$ cat src/rtl/store_narrow_unit.sv
// Store path for byte/halfword/word writes into word-organised memory.
// Narrow stores read the containing word, merge the new lane, then write it back.
module store_narrow_unit #(
    parameter int ADDR_W = 30
) (
    input  logic              clk,
    input  logic              rst_n,
    input  logic              start,
    input  logic [1:0]        size,
    input  logic [31:0]       addr,
    input  logic [31:0]       wdata,
    output logic              busy,
    output logic              done,
    output logic              misaligned,
    output logic              narrow_ovf,
    output logic [ADDR_W-1:0] mem_addr,
    output logic              mem_re,
    input  logic [31:0]       mem_rdata,
    output logic              mem_we,
    output logic [31:0]       mem_wdata
);

    typedef enum logic [2:0] {
        IDLE,
        RD,
        MRG,
        WR,
        DONE
    } state_t;

    state_t            state_q, state_d;
    logic              is_byte_q, is_byte_d;
    logic [1:0]        lane_q, lane_d;
    logic [15:0]       wdata_q, wdata_d;
    logic [ADDR_W-1:0] mem_addr_q, mem_addr_d;
    logic [31:0]       mem_wdata_q, mem_wdata_d;
    logic              mem_re_q, mem_re_d;
    logic              mem_we_q, mem_we_d;
    logic              done_q, done_d;
    logic              busy_q, busy_d;
    logic              mis_q, mis_d;
    logic              ovf_q, ovf_d;

    logic              mis_c;
    logic              ovf_c;
    logic [31:0]       merged_c;

    // Overflow is the inverse of sign extension: every bit above the target sign bit must match it.
    always_comb begin
        mis_c = (size == 2'b11)
              | ((size == 2'b01) & addr[0])
              | ((size == 2'b10) & (addr[1:0] != 2'b00));
        ovf_c = 1'b0;
        if (size == 2'b00) begin
            ovf_c = !((&wdata[31:7]) | ~(|wdata[31:7]));
        end else if (size == 2'b01) begin
            ovf_c = !((&wdata[31:15]) | ~(|wdata[31:15]));
        end
    end

    always_comb begin
        merged_c = mem_rdata;
        if (is_byte_q) begin
            merged_c[{lane_q, 3'b000} +: 8] = wdata_q[7:0];
        end else begin
            merged_c[{lane_q[1], 4'b0000} +: 16] = wdata_q;
        end
    end

    always_comb begin
        state_d     = state_q;
        is_byte_d   = is_byte_q;
        lane_d      = lane_q;
        wdata_d     = wdata_q;
        mem_addr_d  = mem_addr_q;
        mem_wdata_d = mem_wdata_q;
        mis_d       = mis_q;
        ovf_d       = ovf_q;
        mem_re_d    = 1'b0;
        mem_we_d    = 1'b0;
        done_d      = 1'b0;
        busy_d      = 1'b0;
        case (state_q)
            IDLE: begin
                if (start) begin
                    is_byte_d  = (size == 2'b00);
                    lane_d     = addr[1:0];
                    wdata_d    = wdata[15:0];
                    mem_addr_d = addr[ADDR_W+1:2];
                    mis_d      = mis_c;
                    ovf_d      = mis_c ? 1'b0 : ovf_c;
                    busy_d     = 1'b1;
                    if (mis_c) begin
                        state_d = DONE;
                        done_d  = 1'b1;
                    end else if (size == 2'b10) begin
                        state_d     = WR;
                        mem_we_d    = 1'b1;
                        mem_wdata_d = wdata;
                    end else begin
                        state_d  = RD;
                        mem_re_d = 1'b1;
                    end
                end
            end
            RD: begin
                state_d = MRG;
                busy_d  = 1'b1;
            end
            MRG: begin
                state_d     = WR;
                mem_we_d    = 1'b1;
                mem_wdata_d = merged_c;
                busy_d      = 1'b1;
            end
            WR: begin
                state_d = DONE;
                done_d  = 1'b1;
                busy_d  = 1'b1;
            end
            DONE: begin
                state_d = IDLE;
            end
            default: begin
                state_d = IDLE;
            end
        endcase
    end

    // Every output comes straight from a flop, loaded with the value for the state being entered.
    always_ff @(posedge clk or negedge rst_n) begin
        if (!rst_n) begin
            state_q     <= IDLE;
            is_byte_q   <= 1'b0;
            lane_q      <= 2'b00;
            wdata_q     <= 16'h0000;
            mem_addr_q  <= '0;
            mem_wdata_q <= 32'h0000_0000;
            mem_re_q    <= 1'b0;
            mem_we_q    <= 1'b0;
            done_q      <= 1'b0;
            busy_q      <= 1'b0;
            mis_q       <= 1'b0;
            ovf_q       <= 1'b0;
        end else begin
            state_q     <= state_d;
            is_byte_q   <= is_byte_d;
            lane_q      <= lane_d;
            wdata_q     <= wdata_d;
            mem_addr_q  <= mem_addr_d;
            mem_wdata_q <= mem_wdata_d;
            mem_re_q    <= mem_re_d;
            mem_we_q    <= mem_we_d;
            done_q      <= done_d;
            busy_q      <= busy_d;
            mis_q       <= mis_d;
            ovf_q       <= ovf_d;
        end
    end

    assign busy       = busy_q;
    assign done       = done_q;
    assign misaligned = mis_q;
    assign narrow_ovf = ovf_q;
    assign mem_addr   = mem_addr_q;
    assign mem_re     = mem_re_q;
    assign mem_we     = mem_we_q;
    assign mem_wdata  = mem_wdata_q;

endmodule

$ cat config.mk
export PLATFORM = asap7
export DESIGN_NAME = store_narrow_unit
export DESIGN_NICKNAME = d
export VERILOG_FILES = /design/src/rtl/store_narrow_unit.sv
export SDC_FILE = /design/constraint.sdc
export NUM_CORES = 1
export LEC_CHECK = 0
export BUFFER_PORTS_ARGS = -buffer_cell BUFx3_ASAP7_75t_R
export CAP_MARGIN = 0
export CORE_MARGIN = 1.2
export CORE_UTILIZATION = 35
export CORNER = BC
export CTS_CLUSTER_SIZE = 14
export DETAILED_ROUTE_END_ITERATION = 10
export PLACE_DENSITY_LB_ADDON = 0.15
export SLEW_MARGIN = 20
export SYNTH_ARGS = -nofsm -noshare
export SYNTH_HDL_FRONTEND = slang
export SYNTH_SLANG_ARGS = --single-unit
$ cat constraint.sdc
# times in ps, capacitances in fF
create_clock -name clk -period 290 [get_ports clk]
set_input_delay 58 -clock clk [delete_from_list [all_inputs] [get_ports clk]]
set_output_delay 58 -clock clk [all_outputs]
set_load 1 [all_outputs]
==> results of run 1 <==
cells in the mapped netlist, types with 2 or more instances:
master,number
INVx1,107
DFFASRHQNx1,90
AO21x1,69
AND2x2,57
NOR2x1,28
OA211x2,25
BUFx2,23
OA21x2,15
OR3x1,13
AO21x2,11
OR2x2,11
AOI21x1,9
AO221x1,8
AO31x2,8
AOI211x1,8
OA222x2,7
AND3x1,6
OR4x1,5
AND4x1,4
NAND2x1,4
BUFx6f,3
OAI21x1,3
AND4x2,2
AND5x1,2
BUFx3,2
BUFx4f,2
metal layers:
layer / track usage [%] / part of all wire (%) / routed length [µm]
M2: 18.9 / 38 / 735
M7: 0 / 0 / 0
M5: 3.13 / 5.4 / 106
M4: 3.98 / 12 / 233
M6: 0 / 0 / 0
M3: 15.7 / 45 / 882
critical path: cells and delay by family (launching register included):
kind	cells	cell delay, ps
flops	1	62
compound gates	3	77
simple gates	1	62
buf+inv	1	10
worst min path at each step:
stage | to | cells past startpoint | slack, ps | startpoint
floorplan | narrow_ovf | 1 | 37 | narrow_ovf
global placement | narrow_ovf | 1 | 39 | narrow_ovf
detailed placement | narrow_ovf | 1 | 40 | narrow_ovf
CTS | mem_wdata[3] | 1 | 14 | rst_n
global route | mem_wdata[3] | 1 | 10 | rst_n
finish | mem_wdata[3] | 1 | 10 | rst_n
cells by family after synthesis:
family / after synthesis
other cells: 1
buf+inv: 138
flops: 90
compound gates: 167
simple gates: 135
metrics by stage:
step | utilization [%] | total power, mW | instances | hold slack, ps | instance area [µm²]
after floorplan | - | 2.02 | 620 | 37.3 | 76.9
after global placement | 46.1 | 2.43 | 870 | 38.9 | 92.9
after detailed placement | 46.1 | 2.44 | 870 | 39.5 | 92.9
after CTS | 47.0 | 2.74 | 886 | 14.0 | 94.7
after global routing | 47.0 | 2.84 | 886 | 10.0 | 94.7
final | 47.0 | 2.73 | 886 | 9.79 | 94.7
layout make-up:
type	instances	area, µm²
fillers	1091	107
flip-flops and latches	90	34.1
multi-input cells	302	31.5
repair buffers	176	15.5
inverters	108	4.75
tie cells	90	3.94
well taps	104	3.03
clock buffers	13	1.63
clock inverters	3	0.233
state kept, by name, indices dropped and copies added (netlist names):
name / cells
busy: 1
done: 1
is_byte_q: 1
lane_q: 2
mem_addr: 30
mem_re: 1
mem_wdata: 32
mem_we: 1
misaligned: 1
narrow_ovf: 1
state_q: 3
wdata_q: 16
power by group:
part / leakage, nW / internal (mW) / switching, mW
clock network: 1.50 / 0.146 / 0.164
logic: 34.3 / 0.782 / 0.693
registers: 10.3 / 0.790 / 0.152
total: 46.1 / 1.72 / 1.01
==> flow_summary.json, run 1 <==
{
  "drv_slew": 0,
  "layout_commonest_cell": "BUFx3",
  "h-tree-depth": 3,
  "grt_max_degree": 60,
  "grt_use_total_pct": 8.45,
  "syn_area_um2": 73.0,
  "detail_route.wl_per_cell_um": 2.21,
  "post-route-drc-count": 0,
  "fmaxAchievable_ghz": 4.19,
  "clock_path_buffers": 2,
  "maxCapViolations": 0,
  "start_kind": "register",
  "synth_area_leaders": "DFFASRHQNx1 (47%), AO21x1 (8.3%), AND2x2 (6.8%)",
  "grt_pass1_vias": 5524,
  "dpl.hpwl_mm": 1.50,
  "cp_cell_sequence": "INVx1, OR3x1, AO221x1, OA211x2, AOI21x1",
  "placementRows": 52,
  "critPathArrivalTime_ps": 275,
  "finalClockSkew_ps": 3.57,
  "grt_overflow": 0,
  "r2r_cells": 5,
  "dr.pass1.iters": 6,
  "clk_pin_slew_ps": 21,
  "yosysTopAreaCell": "DFFASRHQNx1",
  "setup_tns_ps": 0,
  "cts_inserted_buffers": 9,
  "p_leak_nw": 46.1,
  "postCtsHoldBufs": 0,
  "drt-initial-drc-count": 152,
  "r2r-end": "mem_wdata[9]",
  "crit_fanout": 25,
  "setup_ws_ps": 51.3,
  "cts_tree": "built",
  "r2r_slack_ps": 51,
  "postRouteAntennaNets": 0,
  "status": "finished, final reports clean",
  "reg2reg_from": "state_q[2]",
  "worst_pin_slew_ps": 137,
  "post_cts_resized": 0,
  "yosys_warnings": 1,
  "ios": 169,
  "syn_to_final_growth_pct": 29.9,
  "setup-violations-final": 0,
  "final_cell_mix": "BUFx3 (174), INVx1 (107), DFFASRHQNx1 (90), TIEHIx1 (90), AO21x1 (69)",
  "max_stage_delay_ps": 62,
  "synth-adder-area-share_pct": 0,
  "endpoint_kind": "register",
  "ys.flop_type": "DFFASRHQNx1",
  "min_period_ps": 239,
  "synth_comb_area_leader": "compound AO/OA/AOI/OAI gates",
  "via_count": 5886,
  "dieArea_um2": 283,
  "irDropWorstVdd_mv": 6.69,
  "gp_congestion": 0.582,
  "synthSimpleGateAreaFrac_pct": 16.7,
  "period_share_pct": 82.3,
  "synth_top_cell_area_share_pct": 46.8,
  "finalHoldViolations": 0,
  "drive_gt1_share_pct": 42.5,
  "async_reset_ff_share_pct": 100,
  "io_buffers": 168,
  "p_per_area_mw_per_mm2": 28800,
  "crit_type": "reg2reg",
  "cts_setup_buffers": 0,
  "hold_path_class": "in2async",
  "ys_seq_elements": 90,
  "worstSetupEndpoint": "mem_wdata[9]",
  "rsz0062_at_grt": "false",
  "root_buffer": "BUFx4",
  "synth-compound-area-share_pct": 26.5,
  "synth_cell_type_count": 35,
  "yosysSeqAreaShare_pct": 46.8,
  "die_h_um": 16.8,
  "via_per_inst": 6.64,
  "die_x_um": 16.8,
  "syn-instance-count": 531,
  "crit_start": "state_q[2]",
  "n_antenna_cell": 0,
  "grt_pass1_wl_mm": 3.03,
  "required_ps": 326,
  "start_util_pct": 36.2,
  "fin_nets": 878,
  "design.core.area_um2": 202,
  "clk_latency_ps": 50,
  "clock-sinks": 90,
  "relSlewSlack_pct": 57.2,
  "post-place-ws_ps": 54.9,
  "crit_slowest_cell": "OR3x1",
  "synth_xor_area_share_pct": 0,
  "wirelength_mm": 1.96,
  "syn_area_per_cell_um2": 0.137
}
Note: power is estimated with default switching activity, not from simulation.
==> run 2: changes to the inputs <==
==> constraint.sdc (replaced) <==
# times in ps, capacitances in fF
create_clock -name clk -period 250 [get_ports clk]
set_input_delay 50 -clock clk [delete_from_list [all_inputs] [get_ports clk]]
set_output_delay 50 -clock clk [all_outputs]
set_load 1 [all_outputs]
==> run 2 against run 1 <==
Net effect:
- first-iteration DRC count decreased by 29%
- largest power group unchanged
- register-to-register slack got worse by 16 ps
- critical path type unchanged
- clock skew decreased by 0.46 ps
- utilization increased by 0.42 points
- clock power increased by 14%
- critical endpoint is now mem_wdata[2]
==> flow_summary.json, run 2 (same netlist as run 1, synthesis figures left out) <==
{
  "start_util_pct": 36.2,
  "max_stage_delay_ps": 46,
  "finalClockSkew_ps": 3.12,
  "crit_slowest_cell": "DFFASRHQNx1",
  "io_buffers": 168,
  "p_per_area_mw_per_mm2": 33400,
  "grt_pass1_vias": 5617,
  "required_ps": 286,
  "crit_start": "state_q[2]",
  "maxCapViolations": 0,
  "cp_cell_sequence": "AND4x2, AND4x2, NOR2x2, INVx3, OA211x2, AO21x2",
  "gp_congestion": 0.569,
  "placementRows": 52,
  "worst_pin_slew_ps": 160,
  "p_total_mw": 3.19,
  "crit_type": "reg2reg",
  "min_period_ps": 215,
  "final_cell_mix": "BUFx3 (181), INVx1 (107), DFFASRHQNx1 (90), TIEHIx1 (90), AO21x1 (69)",
  "dr.pass1.iters": 4,
  "r2r-end": "mem_wdata[2]",
  "drv_slew": 0,
  "dieArea_um2": 283,
  "postCtsHoldBufs": 0,
  "cts_inserted_buffers": 9,
  "path_common_cell": "AND4x2",
  "root_buffer": "BUFx4",
  "drt-initial-drc-count": 108,
  "period_share_pct": 85.8,
  "grt_pass1_wl_mm": 3.06,
  "grt_overflow": 0,
  "reg2reg_from": "state_q[2]",
  "dpl.hpwl_mm": 1.53,
  "post_cts_resized": 0,
  "fmaxAchievable_ghz": 4.66,
  "clock_path_buffers": 2,
  "die_h_um": 16.8,
  "design.core.area_um2": 202,
  "via_count": 5875,
  "critPathArrivalTime_ps": 251,
  "wirelength_mm": 1.97,
  "crit_fanout": 25,
  "swShare_pct": 37.2,
  "grt_use_total_pct": 8.53,
  "r2r_cells": 6,
  "syn_to_final_growth_pct": 31.0,
  "status": "finished, final reports clean",
  "seq_power_share_pct": 33.7,
  "hold_slack_ps": 6.79,
  "path_buf_inv": 1,
  "irDropWorstVdd_mv": 6.27,
  "nFillCells": 1132,
  "h-tree-depth": 3,
  "clk_latency_ps": 49,
  "power_frac_comb_pct": 55.2,
  "cpLargestDelayFamily": "simple AND/OR/NAND/NOR gates",
  "r2r_slack_ps": 35,
  "postRouteAntennaNets": 0,
  "fin_nets": 887,
  "relSlewSlack_pct": 50.1,
  "setup-violations-final": 0,
  "rsz0062_at_grt": "false",
  "cts_tree": "built",
  "die_x_um": 16.8,
  "setup_tns_ps": 0,
  "p_leak_nw": 47.1,
  "start_kind": "register",
  "endpoint_kind": "register",
  "clk_pin_slew_ps": 21,
  "n_antenna_cell": 0,
  "largest_reg_flops": 32,
  "intPower_mw": 2.00,
  "via_per_inst": 6.56,
  "p_clk_share_pct": 11.1,
  "cts_setup_buffers": 0,
  "hold_path_class": "in2async",
  "ios": 169,
  "finalHoldViolations": 0,
  "detail_route.wl_per_cell_um": 2.20,
  "cp.depth": 6,
  "layout_commonest_cell": "BUFx3",
  "clock-sinks": 90,
  "power.switching_mw": 1.19,
  "worstSetupEndpoint": "mem_wdata[2]",
  "grt_max_degree": 60,
  "post-route-drc-count": 0,
  "drive_gt1_share_pct": 43.1
}
run 2: layout make-up:
| class | count | area, µm² | area share, % |
|---|---|---|---|
| inverters | 108 | 4.75 | 4.97 |
| clock buffers | 11 | 1.39 | 1.45 |
| flip-flops and latches | 90 | 34.1 | 35.7 |
| multi-input cells | 302 | 31.5 | 33.0 |
| clock inverters | 5 | 0.423 | 0.442 |
| tie cells | 90 | 3.94 | 4.12 |
| well taps | 104 | 3.03 | 3.17 |
| repair buffers | 185 | 16.4 | 17.2 |
run 2: worst min path at each step:
stage              endpoint  slack (ps)  depth (start not counted)
4_1_cts              mem_re          10                          2
5_1_grt        mem_wdata[5]           5                          1
3_5_place_dp     narrow_ovf          39                          1
3_3_place_gp     narrow_ovf          39                          1
2_1_floorplan          busy          33                          0
6_report       mem_wdata[5]           7                          1
run 2: power by group through the flow:
stage | combinational, mW | sequential [mW] | clock (mW)
2_1_floorplan | 1.29 | 1.06 | 0
3_3_place_gp | 1.75 | 1.09 | 0
3_5_place_dp | 1.76 | 1.10 | 0
4_1_cts | 1.77 | 1.08 | 0.358
5_1_grt | 1.85 | 1.09 | 0.374
6_report | 1.76 | 1.08 | 0.354
run 2: per-layer routing:
| metal | routed length (µm) | vias up | part of all wire (%) | track usage (%) |
|---|---|---|---|---|
| M1 | - | 2177 | - | - |
| M2 | 758 | 3193 | 39 | 19.5 |
| M3 | 892 | 412 | 45 | 16.1 |
| M4 | 214 | 91 | 11 | 3.27 |
| M5 | 102 | 2 | 5.2 | 3.21 |
| M6 | 0 | 0 | 0 | 0 |
| M7 | 0 | - | 0 | 0 |
run 2: stage by stage:
stage / util, % / instance area (µm²) / std cells / setup WS (ps)
2_1_floorplan: - / 76.9 / 620 / 43.8
3_3_place_gp: 46.5 / 93.8 / 879 / 25.5
3_5_place_dp: 46.5 / 93.8 / 879 / 23.5
4_1_cts: 47.4 / 95.6 / 895 / 40.5
5_1_grt: 47.4 / 95.6 / 895 / 31.1
6_report: 47.4 / 95.6 / 895 / 35.4
